==> config.mk <==
export PLATFORM = ihp-sg13g2
export DESIGN_NAME = brom_bus_arbiter
export DESIGN_NICKNAME = d
export VERILOG_FILES = /design/src/rtl/brom_bus_arbiter_pkg.sv /design/src/rtl/brom_bus_arbiter_rr.sv /design/src/rtl/brom_bus_arbiter.sv
export SDC_FILE = /design/constraint.sdc
export NUM_CORES = 1
export LEC_CHECK = 0
export ABC_AREA = 0
export BUFFER_PORTS_ARGS = -buffer_cell sg13g2_buf_4
export CAP_MARGIN = 20
export CORE_MARGIN = 20
export CORE_UTILIZATION = 46
export CTS_CLUSTER_DIAMETER = 80
export CTS_CLUSTER_SIZE = 5
export DETAILED_ROUTE_END_ITERATION = 12
export HOLD_SLACK_MARGIN = 0.12
export PLACE_DENSITY_LB_ADDON = 0.08
export SLEW_MARGIN = 0
export SYNTH_ARGS = -nofsm -noshare
export SYNTH_HDL_FRONTEND = slang
export SYNTH_SLANG_ARGS = --single-unit
export TNS_END_PERCENT = 10
==> constraint.sdc <==
create_clock -name clk -period 1.4 [get_ports clk]
set_input_delay 0.14 -clock clk [delete_from_list [all_inputs] [get_ports clk]]
set_output_delay 0.14 -clock clk [all_outputs]
set_load 0.01 [all_outputs]
==> src/rtl/brom_bus_arbiter_pkg.sv <==
// Shared definitions for the boot-ROM bus arbiter.
// - state_e           : arbiter FSM states (IDLE=0, BUSY=1, DONE=2)
// - DEF_TIMEOUT_RDATA : read data returned when the watchdog forces a completion
package brom_bus_arbiter_pkg;

  typedef enum logic [1:0] {
    ST_IDLE = 2'd0,
    ST_BUSY = 2'd1,
    ST_DONE = 2'd2
  } state_e;

  localparam logic [31:0] DEF_TIMEOUT_RDATA = 32'hDEAD_BEEF;

endpackage

==> src/rtl/brom_bus_arbiter_rr.sv <==
// Combinational round-robin arbiter.
// Requests are rotated so that index `ptr` lands at bit 0. The lowest set bit
// of the rotated vector is then picked, and the result is rotated back into
// the original index space.
// Ports:
//   req        in  N      request vector
//   ptr        in  IW     highest-priority index this round
//   gnt_onehot out N      one-hot grant (all zero when no request)
//   gnt_idx    out IW     index of the granted requester
//   gnt_any    out 1      at least one request present
module rr_arbiter #(
  parameter  int N  = 2,
  localparam int IW = $clog2(N)
) (
  input  logic [N-1:0]  req,
  input  logic [IW-1:0] ptr,
  output logic [N-1:0]  gnt_onehot,
  output logic [IW-1:0] gnt_idx,
  output logic          gnt_any
);

  logic [N-1:0]  req_rot;
  logic [N-1:0]  oh_rot;
  logic [IW-1:0] enc;
  logic          found;
  int            pos;

  always_comb begin
    req_rot    = '0;
    oh_rot     = '0;
    enc        = '0;
    found      = 1'b0;
    gnt_onehot = '0;
    pos        = 0;

    // Rotate so that requester `ptr` sits at bit 0.
    for (int i = 0; i < N; i++) begin
      pos = i + int'(ptr);
      if (pos >= N) pos = pos - N;
      req_rot[i] = req[IW'(pos)];
    end

    // The lowest set bit wins.
    for (int i = 0; i < N; i++) begin
      if (req_rot[i] && !found) begin
        enc       = IW'(i);
        oh_rot[i] = 1'b1;
        found     = 1'b1;
      end
    end

    // Rotate the one-hot grant back into requester order.
    for (int i = 0; i < N; i++) begin
      pos = i + int'(ptr);
      if (pos >= N) pos = pos - N;
      gnt_onehot[IW'(pos)] = oh_rot[i];
    end

    pos = int'(enc) + int'(ptr);
    if (pos >= N) pos = pos - N;
    gnt_idx = IW'(pos);
    gnt_any = found;
  end

endmodule

==> src/rtl/brom_bus_arbiter.sv <==
// Shares the boot-ROM native-memory slave port among NUM_MASTERS requesters.
// Arbitration is round-robin, and only one transaction is outstanding at a time.
// A watchdog completes any transaction that the slave never acknowledges.
// Ports:
//   clk, resetn        clock, asynchronous active-low reset
//   m_mem_valid/instr  per-master request and instruction-fetch flag
//   m_mem_addr/wdata   master i at [32*i +: 32]
//   m_mem_wstrb        master i at [4*i +: 4]; 0 = read
//   m_mem_ready        one-cycle completion pulse to the granted master
//   m_mem_rdata        shared read data; non-zero only during the ready pulse
//   s_mem_*            registered request toward the boot-ROM slave
//   grant_idx          current or most recently granted master
//   timeout_irq        one-cycle pulse when the watchdog forces a completion
module brom_bus_arbiter
  import brom_bus_arbiter_pkg::*;
#(
  parameter  int          NUM_MASTERS    = 2,
  parameter  int          TIMEOUT_CYCLES = 256,
  parameter  logic [31:0] TIMEOUT_RDATA  = DEF_TIMEOUT_RDATA,
  localparam int          IDX_W          = $clog2(NUM_MASTERS)
) (
  input  logic                      clk,
  input  logic                      resetn,
  input  logic [NUM_MASTERS-1:0]    m_mem_valid,
  input  logic [NUM_MASTERS-1:0]    m_mem_instr,
  input  logic [32*NUM_MASTERS-1:0] m_mem_addr,
  input  logic [32*NUM_MASTERS-1:0] m_mem_wdata,
  input  logic [4*NUM_MASTERS-1:0]  m_mem_wstrb,
  output logic [NUM_MASTERS-1:0]    m_mem_ready,
  output logic [31:0]               m_mem_rdata,
  output logic                      s_mem_valid,
  output logic                      s_mem_instr,
  output logic [31:0]               s_mem_addr,
  output logic [31:0]               s_mem_wdata,
  output logic [3:0]                s_mem_wstrb,
  input  logic                      s_mem_ready,
  input  logic [31:0]               s_mem_rdata,
  output logic [IDX_W-1:0]          grant_idx,
  output logic                      timeout_irq
);

  localparam int                WD_W     = $clog2(TIMEOUT_CYCLES) + 1;
  localparam logic [WD_W-1:0]   WD_TC    = WD_W'(TIMEOUT_CYCLES - 1);
  localparam logic [IDX_W-1:0]  LAST_IDX = IDX_W'(NUM_MASTERS - 1);

  state_e                   state_q,   state_d;
  logic [IDX_W-1:0]         rr_ptr_q,  rr_ptr_d;
  logic [WD_W-1:0]          wd_q,      wd_d;
  logic [IDX_W-1:0]         grant_q,   grant_d;
  logic                     s_valid_q, s_valid_d;
  logic                     s_instr_q, s_instr_d;
  logic [31:0]              s_addr_q,  s_addr_d;
  logic [31:0]              s_wdata_q, s_wdata_d;
  logic [3:0]               s_wstrb_q, s_wstrb_d;
  logic [NUM_MASTERS-1:0]   ready_q,   ready_d;
  logic [31:0]              rdata_q,   rdata_d;
  logic                     irq_q,     irq_d;

  logic [NUM_MASTERS-1:0]   gnt_oh;
  logic [IDX_W-1:0]         gnt_idx;
  logic                     gnt_any;
  logic                     sel_instr;
  logic [31:0]              sel_addr;
  logic [31:0]              sel_wdata;
  logic [3:0]               sel_wstrb;

  rr_arbiter #(.N(NUM_MASTERS)) u_rr (
    .req        (m_mem_valid),
    .ptr        (rr_ptr_q),
    .gnt_onehot (gnt_oh),
    .gnt_idx    (gnt_idx),
    .gnt_any    (gnt_any)
  );

  // Request mux. Only the granted master's fields pass; the others are never sampled.
  always_comb begin
    sel_instr = 1'b0;
    sel_addr  = '0;
    sel_wdata = '0;
    sel_wstrb = '0;
    for (int i = 0; i < NUM_MASTERS; i++) begin
      if (gnt_oh[i]) begin
        sel_instr = m_mem_instr[i];
        sel_addr  = m_mem_addr[32*i +: 32];
        sel_wdata = m_mem_wdata[32*i +: 32];
        sel_wstrb = m_mem_wstrb[4*i +: 4];
      end
    end
  end

  always_comb begin
    state_d   = state_q;
    rr_ptr_d  = rr_ptr_q;
    wd_d      = wd_q;
    grant_d   = grant_q;
    s_valid_d = s_valid_q;
    s_instr_d = s_instr_q;
    s_addr_d  = s_addr_q;
    s_wdata_d = s_wdata_q;
    s_wstrb_d = s_wstrb_q;
    ready_d   = '0;
    rdata_d   = '0;
    irq_d     = 1'b0;

    case (state_q)
      ST_IDLE: begin
        wd_d = '0;
        if (gnt_any) begin
          grant_d   = gnt_idx;
          s_instr_d = sel_instr;
          s_addr_d  = sel_addr;
          s_wdata_d = sel_wdata;
          s_wstrb_d = sel_wstrb;
          s_valid_d = 1'b1;
          state_d   = ST_BUSY;
        end
      end

      ST_BUSY: begin
        if (wd_q != '1) wd_d = wd_q + 1'b1;
        // A slave ready in the terminal watchdog cycle still counts as a normal completion.
        if (s_mem_ready || (wd_q == WD_TC)) begin
          ready_d[grant_q] = 1'b1;
          s_valid_d        = 1'b0;
          state_d          = ST_DONE;
          if (s_mem_ready) begin
            rdata_d = s_mem_rdata;
          end else begin
            rdata_d = TIMEOUT_RDATA;
            irq_d   = 1'b1;
          end
        end
      end

      ST_DONE: begin
        // Bubble cycle lets the served master drop valid before re-arbitration.
        rr_ptr_d = (grant_q == LAST_IDX) ? '0 : grant_q + 1'b1;
        wd_d     = '0;
        state_d  = ST_IDLE;
      end

      default: begin
        state_d = ST_IDLE;
      end
    endcase
  end

  always_ff @(posedge clk or negedge resetn) begin
    if (!resetn) begin
      state_q   <= ST_IDLE;
      rr_ptr_q  <= '0;
      wd_q      <= '0;
      grant_q   <= '0;
      s_valid_q <= 1'b0;
      s_instr_q <= 1'b0;
      s_addr_q  <= '0;
      s_wdata_q <= '0;
      s_wstrb_q <= '0;
      ready_q   <= '0;
      rdata_q   <= '0;
      irq_q     <= 1'b0;
    end else begin
      state_q   <= state_d;
      rr_ptr_q  <= rr_ptr_d;
      wd_q      <= wd_d;
      grant_q   <= grant_d;
      s_valid_q <= s_valid_d;
      s_instr_q <= s_instr_d;
      s_addr_q  <= s_addr_d;
      s_wdata_q <= s_wdata_d;
      s_wstrb_q <= s_wstrb_d;
      ready_q   <= ready_d;
      rdata_q   <= rdata_d;
      irq_q     <= irq_d;
    end
  end

  assign m_mem_ready = ready_q;
  assign m_mem_rdata = rdata_q;
  assign s_mem_valid = s_valid_q;
  assign s_mem_instr = s_instr_q;
  assign s_mem_addr  = s_addr_q;
  assign s_mem_wdata = s_wdata_q;
  assign s_mem_wstrb = s_wstrb_q;
  assign grant_idx   = grant_q;
  assign timeout_irq = irq_q;

endmodule

==> results of run 1 <==
critical path, delay by kind of cell, from the launching register on:
family | cells | cell delay (ns)
mux | 1 | 0.20
flops | 1 | 0.23
simple gates | 1 | 0.10
buf+inv | 5 | 0.68
final timing paths:
check                                      startpoint                          to  slack, ns  cells after the start
max reg2reg                    state_q[0]$_DFFE_PN0P_       grant_idx$_DFFE_PN0P_       0.07                      7
min                                   s_mem_rdata[22]   m_mem_rdata[22]$_DFF_PN0_       0.25                      3
max in group asynchronous                      resetn   s_mem_addr[2]$_DFFE_PN0P_       0.53                      4
min in group asynchronous                      resetn    m_mem_rdata[1]$_DFF_PN0_       0.31                      2
max                            state_q[0]$_DFFE_PN0P_       grant_idx$_DFFE_PN0P_       0.07                      7
min reg2reg                s_mem_wdata[1]$_DFFE_PN0P_  s_mem_wdata[1]$_DFFE_PN0P_       0.28                      2
state kept, by name (all words and copies together), names as in the netlist:
register     flops
m_mem_rdata     32
timeout_irq      1
wd_q             9
grant_idx        1
s_mem_valid      1
rr_ptr_q         1
m_mem_ready      2
s_mem_wdata     32
s_mem_wstrb      4
state_q          2
s_mem_instr      1
s_mem_addr      32
power groups by stage:
| stage | sequential [W] | combinational [W] | clock [W] |
|---|---|---|---|
| global route | 0.00658 | 0.00372 | 0.00296 |
| CTS | 0.00648 | 0.00341 | 0.00275 |
| floorplan | 0.00662 | 0.00110 | 0 |
| finish | 0.00651 | 0.00344 | 0.00276 |
| detailed placement | 0.00653 | 0.00319 | 0 |
| global placement | 0.00648 | 0.00315 | 0 |
metal layers:
layer / GRT usage / routed length (um)
Metal4: 0.00317 / 596
Metal3: 0.141 / 9550
Metal5: 0 / 0
Metal2: 0.307 / 15400
timing repair:
item                                   4_1_cts  5_1_grt
gates resized for setup                      0        0
setup endpoints to repair                    0        8
hold buffers                               104        0
endpoints found under the hold margin      123        0
placed cells by master (no fill, tap or decap), drive strengths merged:
master / instances
nand2b: 73
a21oi: 6
nor2b: 4
dfrbpq: 118
mux2: 2
o21ai: 80
nor2: 10
nand2: 76
nor3: 5
dlygate4sd3: 104
nand4: 2
and3: 1
buf: 331
a22oi: 1
nand3: 2
inv: 16
and2: 11
nand3b: 1
or3: 2
a21o: 24
cell families (layout without fill, tap and decap cells):
kind of cell,Yosys count,in the layout,share of synthesized area
flops,118,118,0.658
mux,2,2,0.00413
compound gates,111,111,0.125
buf+inv,36,451,0.0349
simple gates,187,187,0.178
cell type report:
type | count | area [sq um] | area share
Sequential cell | 118 | 5780 | 0.392
Timing Repair Buffer | 386 | 5350 | 0.362
Multi-Input combinational cell | 300 | 2690 | 0.182
Clock buffer | 49 | 856 | 0.0580
Clock inverter | 10 | 54.4 | 0.00369
Inverter | 6 | 32.7 | 0.00221
cells in the mapped netlist, drive strengths merged:
cell type  instances
a21o              24
a21oi              6
a22oi              1
and2              11
and3               1
buf               30
dfrbpq           118
inv                6
mux2               2
nand2             76
nand2b            73
nand3              2
nand3b             1
nand4              2
nor2              10
nor2b              4
nor3               5
o21ai             80
or3                2
metrics by stage:
| step | cells | TNS, ns | hold WS (ns) | util | setup slack [ns] |
|---|---|---|---|---|---|
| 6_report | 869 | 0 | 0.254 | 0.810 | 0.0742 |
| 5_1_grt | 869 | -0.224 | 0.226 | 0.810 | -0.0489 |
| 4_1_cts | 869 | 0 | 0.230 | 0.810 | 0.0642 |
| 3_5_place_dp | 706 | 0 | 0.279 | 0.667 | 0.0864 |
| 3_3_place_gp | 705 | 0 | 0.274 | 0.667 | 0.208 |
| 2_1_floorplan | 454 | 0 | 0.227 | - | 0.365 |
==> qor.yml, run 1 <==
flow_run:
  max_cap_viol_count: 0
floorplanning:
  die_x_um: 178
  start_util: 0.482
  nWellTaps: 0
  die_area_sq_um: 31700
  ios: 281
  row_count: 35
  die_h_um: 178
  core-area_sq_um: 18200
synthesis:
  yosys_warnings: 1
  synth_seq_cells: 118
  syn_nets: 629
  synthDistinctLibCells: 22
  synth_area_leaders: "dfrbpq_1, o21ai_1, nand2b_1, nand2_1, a21o_1"
  syn_area_per_cell_sq_um: 19.3
  yosysTopAreaCell: "dfrbpq_1"
  synth_area_sq_um: 8780
  ys_seq_area_frac: 0.658
  synth.top_cell.area_share: 0.658
  syn_inst: 454
sta:
  finalHoldViolCount: 0
  drv_fanout: 1
  fin_crit_ns: 1.33
  drv_slew: 0
  setup_violations: 0
  slew-limit-headroom: 0.819
  worstMarginPinSlew_ns: 0.455
  skew_ns: 0.00988
  fmax_ghz: 0.754
  grt_setup_unrepaired: "true"
  finalCritPeriodShare: 0.947
setup_path:
  cpPeakStageDelay_ns: 0.23
  critPathKind: "reg2reg"
  critPathMaxFanout: 8
  slowest_stage: "dfrbpq_1"
  crit_required_ns: 1.70
  end_kind: "flip-flop"
  cp-start-kind: "flip-flop"
  crit_arrival_ns: 1.62
  worstPathCellList: "inv_1 -> nand2_1 -> buf_8 -> buf_8 -> buf_1 -> buf_1 -> mux2_1"
clock_network:
  post-cts-setup-buffer-count: 0
  insertion_delay_ns: 0.42
  root_buffer: "buf_4"
  cts_sinks: 118
  cts_inserted_buffers: 49
  h-tree-depth: 5
  cts.clk_slew.worst_paths_ns: 0.04
  tritoncts: "built"
  clk_path_buf_depth: 3
power_and_ir_drop:
  p_clk_frac: 0.217
  switchingPower_w: 0.00299
  switching_share: 0.235
  powerDensity_nw_per_um2: 861
  p_int_w: 0.00972
  peakVddDrop_mv: 9.78
  comb_power_share: 0.271
  finalPower_w: 0.0127
  p_seq_frac: 0.512
  leakage_nw: 383
detailed_routing:
  wl_mm: 25.6
  wl_per_cell_um: 29.4
  firstDrtPassIters: 4
  drt_iter0_drc: 244
  vias: 4763
  viasPerCell: 5.48
  route.detailed.drc: 0
  drtAntennaViolNets: 0
final_layout:
  n_antenna_cell: 0
  syn_to_final_growth_pct: 68.1
  fin_area_sq_um: 14800
  nets: 1036
  drive_gt1_frac: 0.311
  fillers: 646
global_routing:
  gr-total-overflow: 0
  grt_usage: 0.108
  antenna_found_initial: 0
  grt_pass1_wl_mm: 37.6
  grt_pass1_vias: 4929
  grt_max_degree: 17
placement:
  numPortBuffers: 210
  hpwl_mm: 17.3
  routabilityCongestion: 0.511
  dpl_cell_area_sq_um: 12200
min_path:
  hold_class: "in2reg"
status:
  violations: "fanout limit"
  status: "finished, violations left"
(Power assumes the default switching activity.)
==> run 2, diff against run 1 <==
--- a/config.mk
+++ b/config.mk
@@ -15,6 +15,7 @@
 export DETAILED_ROUTE_END_ITERATION = 12
 export HOLD_SLACK_MARGIN = 0.12
 export PLACE_DENSITY_LB_ADDON = 0.08
+export REMOVE_ABC_BUFFERS = 1
 export SLEW_MARGIN = 0
 export SYNTH_ARGS = -nofsm -noshare
 export SYNTH_HDL_FRONTEND = slang
==> run 2 against run 1 <==
Compared with the run above: the flow still finishes with violations (fanout limit); routed wire length increased by 1.3%; non-clock buffer count increased by 2; sequential power about the same; clock skew grew 0.0057 ns; sequential share of layout area increased by 0.082 points; hold slack got worse by 0.0060 ns; utilization fell by 0.17 points; clock-buffer cell count did not move; global-route usage up 0.21 points; die area is the same; fmax rose by 2.0%; highest routed layer unchanged.
==> qor.yml, run 2 (synthesized netlist as in run 1, its figures left out) <==
status:
  status: "finished, violations left"
  violations: "fanout limit"
placement:
  dp.cells: 708
  routabilityCongestion: 0.617
  hpwl_mm: 17.1
  numPortBuffers: 210
sta:
  finalSetupTns_ns: 0
  grt_setup_unrepaired: "false"
  setup_violations: 0
  fin_crit_ns: 1.30
  worstMarginPinSlew_ns: 0.386
  drv_fanout: 1
  finalCritPeriodShare: 0.929
  drv_slew: 0
  finalHoldViolCount: 0
  skew_ns: 0.0156
  slew-limit-headroom: 0.846
  fmax_ghz: 0.769
power_and_ir_drop:
  powerDensity_nw_per_um2: 861
  leakage_nw: 385
  p_seq_frac: 0.511
  switchingPower_w: 0.00299
  p_int_w: 0.00970
  comb_power_share: 0.271
  peakVddDrop_mv: 13.9
  p_clk_frac: 0.218
  switching_share: 0.235
clock_network:
  cts.clk_slew.worst_paths_ns: 0.04
  post-cts-setup-buffer-count: 0
  h-tree-depth: 5
  cts_sinks: 118
  clk_path_buf_depth: 3
  tritoncts: "built"
  cts-resized-gates: 0
  cts_inserted_buffers: 49
  root_buffer: "buf_4"
  cts_hold_buf: 104
  insertion_delay_ns: 0.43
setup_path:
  crit_top_cell: "buf_1"
  cp-start-kind: "flip-flop"
  cpPeakStageDelay_ns: 0.32
  end_kind: "flip-flop"
  slowest_stage: "nor2_1"
  crit_required_ns: 1.69
  critPathMaxFanout: 8
  crit_arrival_ns: 1.59
  critPathKind: "reg2reg"
  worstPathCellList: "buf_1 -> nand2_1 -> nor2_1 -> buf_1 -> a21o_1"
floorplanning:
  start_util: 0.482
  row_count: 35
  ios: 281
  core-area_sq_um: 18200
  nWellTaps: 0
  die_x_um: 178
  die_area_sq_um: 31700
  die_h_um: 178
detailed_routing:
  firstDrtPassIters: 4
  wl_mm: 25.9
  wl_metal2_mm: 14.5
  drt_iter0_drc: 236
  metal4_length_um: 553
  wl_per_cell_um: 29.7
  vias: 4758
  dr_wl_metal3_mm: 10.8
  drtAntennaViolNets: 0
  route.detailed.drc: 0
  viasPerCell: 5.46
global_routing:
  antenna_found_initial: 0
  gr-total-overflow: 0
  grt_pass1_wl_mm: 38.1
  grt_max_degree: 17
  grt_usage: 0.110
  grt_pass1_vias: 4891
final_layout:
  drive_gt1_frac: 0.305
  n_antenna_cell: 0
  syn_to_final_growth_pct: 67.8
  finalNonFillerCells: 871
  nets: 1038
  final_cell_mix: "buf_4, dfrbpq_1, dlygate4sd3_1, o21ai_1, nand2_1"
  multi_input_area_sq_um: 2690
  fillers: 633
  final_common_cell: "buf_4"
  regArea_sq_um: 5780
flow_run:
  max_cap_viol_count: 0
min_path:
  hold_class: "in2reg"
run 2: changes by cell type in the layout (fill, tap and decap cells not counted), sizes merged:
| cell | delta |
|---|---|
| buf | +2 |
run 2: final cells by class:
type,count,share of cell area
flip-flops and latches,118,0.392
repair buffers,388,0.361
multi-input cells,300,0.183
clock buffers,49,0.0581
clock inverters,10,0.00369
inverters,6,0.00222
run 2: path summary, 6_finish.rpt:
check,to,cells after the start,start,slack (ns)
hold reg to reg,s_mem_addr[15]$_DFFE_PN0P_,2,s_mem_addr[15]$_DFFE_PN0P_,0.29
hold / removal,m_mem_rdata[20]$_DFF_PN0_,3,s_mem_rdata[20],0.25
max in group asynchronous,s_mem_addr[4]$_DFFE_PN0P_,4,resetn,0.56
min in group asynchronous,s_mem_wdata[0]$_DFFE_PN0P_,3,resetn,0.48
setup reg to reg,m_mem_rdata[25]$_DFF_PN0_,5,state_q[0]$_DFFE_PN0P_,0.10
setup / recovery,m_mem_rdata[25]$_DFF_PN0_,5,state_q[0]$_DFFE_PN0P_,0.10
run 2: power by group through the flow:
stage	Sequential, W	Combinational (W)	Clock [W]
detailed placement	0.00652	0.00317	0
finish	0.00648	0.00343	0.00277
global route	0.00657	0.00371	0.00296
CTS	0.00647	0.00338	0.00276
global placement	0.00648	0.00313	0
floorplan	0.00670	0.00102	0
run 2: routing by layer:
| layer | share of wire | up-vias | track usage |
|---|---|---|---|
| Metal1 | - | 2425 | - |
| Metal2 | 0.56 | 2228 | 0.291 |
| Metal3 | 0.42 | 105 | 0.161 |
| Metal4 | 0.021 | 0 | 0.00274 |
| Metal5 | 0 | - | 0 |
run 2: worst max-delay path, delay by kind of cell, from the launching register on:
family,cells,cell delay (ns)
and+or+nand+nor,2,0.42
buffers and inverters,2,0.39
DFF,1,0.21
AOI/OAI and AO/OA,1,0.16
run 2: stage by stage:
step	power [W]	setup slack [ns]	util	hold WS (ns)	cell area, sq um
finish	0.0127	0.100	0.808	0.248	14700
detailed placement	0.00969	0.157	0.665	0.278	12100
CTS	0.0126	0.138	0.808	0.231	14700
global placement	0.00961	0.210	0.665	0.274	12100
global route	0.0132	0.000931	0.808	0.223	14700
floorplan	0.00773	-1.28	-	0.227	8510
==> run 3, diff against run 2 <==
--- a/config.mk
+++ b/config.mk
@@ -8,8 +8,9 @@
 export ABC_AREA = 0
 export BUFFER_PORTS_ARGS = -buffer_cell sg13g2_buf_4
 export CAP_MARGIN = 20
+export CORE_ASPECT_RATIO = 1.5
 export CORE_MARGIN = 20
-export CORE_UTILIZATION = 46
+export CORE_UTILIZATION = 40
 export CTS_CLUSTER_DIAMETER = 80
 export CTS_CLUSTER_SIZE = 5
 export DETAILED_ROUTE_END_ITERATION = 12
==> run 3 against run 2 <==
Compared with the run above: the flow still finishes with violations (fanout limit); fmax up 6.1%; non-clock buffer count grew 2; die area increased by 12%; critical endpoint is now m_mem_rdata[18]$_DFF_PN0_; largest cell class unchanged.
==> qor.yml, run 3 (synthesized netlist as in run 1, its figures left out) <==
global_routing:
  grt_pass1_wl_mm: 35.5
  gr-total-overflow: 0
  grt_pass1_vias: 5017
  antenna_found_initial: 0
  grt_max_degree: 17
  grt_usage: 0.0892
sta:
  drv_slew: 0
  fmax_ghz: 0.816
  finalSetupTns_ns: 0
  skew_ns: 0.00460
  worstMarginPinSlew_ns: 0.340
  finalCritPeriodShare: 0.875
  setup_violations: 0
  fin_crit_ns: 1.23
  hold-worst-slack_ns: 0.283
  slew-limit-headroom: 0.864
  grt_setup_unrepaired: "false"
  finalHoldViolCount: 0
  drv_fanout: 1
setup_path:
  r2r.worst_path.cells: 5
  cp-start-kind: "flip-flop"
  crit_required_ns: 1.63
  end_kind: "flip-flop"
  rr_endpoint: "m_mem_rdata[18]$_DFF_PN0_"
  reg2reg_from: "state_q[1]$_DFFE_PN0P_"
  critPathKind: "reg2reg"
  rrSetupSlack_ns: 0.17
  crit_arrival_ns: 1.46
  startpoint: "state_q[1]$_DFFE_PN0P_"
  critPathMaxFanout: 8
floorplanning:
  die_x_um: 161
  ios: 281
  die_h_um: 221
  row_count: 47
  start_util: 0.410
  nWellTaps: 0
  die_area_sq_um: 35700
  core-area_sq_um: 21400
power_and_ir_drop:
  finalPower_w: 0.0146
  peakVddDrop_mv: 18.0
  powerDensity_nw_per_um2: 947
  leakage_nw: 557
detailed_routing:
  drt_iter0_drc: 145
  firstDrtPassIters: 4
  drtAntennaViolNets: 0
  vias: 4550
  route.detailed.drc: 0
  viasPerCell: 5.21
  wl_per_cell_um: 27.1
  wl_mm: 23.6
clock_network:
  insertion_delay_ns: 0.36
  tritoncts: "built"
  clk_path_buf_depth: 3
  post-cts-setup-buffer-count: 0
  cts_sinks: 118
  cts_inserted_buffers: 49
  cts.clk_slew.worst_paths_ns: 0.03
  h-tree-depth: 5
  root_buffer: "buf_8"
final_layout:
  drive_gt1_frac: 0.310
  syn_to_final_growth_pct: 75.4
  n_antenna_cell: 0
  nets: 1040
  final_common_cell: "buf_4"
  final_cell_mix: "buf_4, dfrbpq_1, dlygate4sd3_1, o21ai_1, nand2_1"
placement:
  hpwl_mm: 17.0
  routabilityCongestion: 0.596
  numPortBuffers: 210
min_path:
  hold_class: "reg2reg"
  min_path_cells: 2
  hp-start: "s_mem_addr[11]$_DFFE_PN0P_"
  hold_path_end: "s_mem_addr[11]$_DFFE_PN0P_"
status:
  status: "finished, violations left"
  violations: "fanout limit"
flow_run:
  max_cap_viol_count: 0
## run 3: changes by cell type in the layout (fill, tap and decap cells not counted), sizes merged
| cell | previous run | this run |
|---|---|---|
| buf | 333 | 335 |
## run 3: where the power goes
part	switching, W	internal [W]	total [W]
logic	0.00145	0.00193	0.00338
registers	0.000405	0.00608	0.00649
clock network	0.00132	0.00340	0.00472
total	0.00317	0.0114	0.0146
## run 3: worst max path at each step
stage	endpoint	depth (start not counted)	slack [ns]
after CTS	m_mem_rdata[22]$_DFF_PN0_	5	0.20
final	m_mem_rdata[18]$_DFF_PN0_	5	0.17
after global routing	m_mem_rdata[18]$_DFF_PN0_	5	0.04
after detailed placement	m_mem_rdata[22]$_DFF_PN0_	5	0.20
after floorplan	grant_idx$_DFFE_PN0P_	3	-1.28
after global placement	m_mem_rdata[20]$_DFF_PN0_	5	0.24
## run 3: metal layers
layer / routed length [um] / vias up / part of all wire / GRT usage
Metal5: 0 / - / 0 / 0
Metal4: 239 / 0 / 0.010 / 0.00141
Metal3: 11000 / 41 / 0.46 / 0.144
Metal2: 12400 / 2077 / 0.52 / 0.221
Metal1: - / 2432 / - / -
## run 3: area by class of cell
class / instances / area (sq um)
fillers: 877 / 6000
inverters: 6 / 32.7
repair buffers: 390 / 5340
clock inverters: 10 / 54.4
multi-input cells: 300 / 2690
clock buffers: 49 / 1500
flip-flops and latches: 118 / 5780
## run 3: worst max-delay path: stages (launching register included)
cell,delay [ns]
dfrbpq_1,0.22
inv_1,0.11
nand2_1,0.09
nor2_1,0.29
buf_1,0.23
a21o_1,0.16
## run 3: what timing repair did
item,in CTS,in global routing
endpoints found under the hold margin,108,0
resized for setup,0,0
hold buffers,104,0
## run 3: through the flow
stage	area (sq um)	utilization	std cells	setup WS, ns
after floorplan	8510	-	424	-1.28
final	15400	0.720	873	0.174
after global routing	15400	0.720	873	0.0386
after global placement	12100	0.567	708	0.239
after CTS	15400	0.720	873	0.204
after detailed placement	12100	0.568	710	0.201
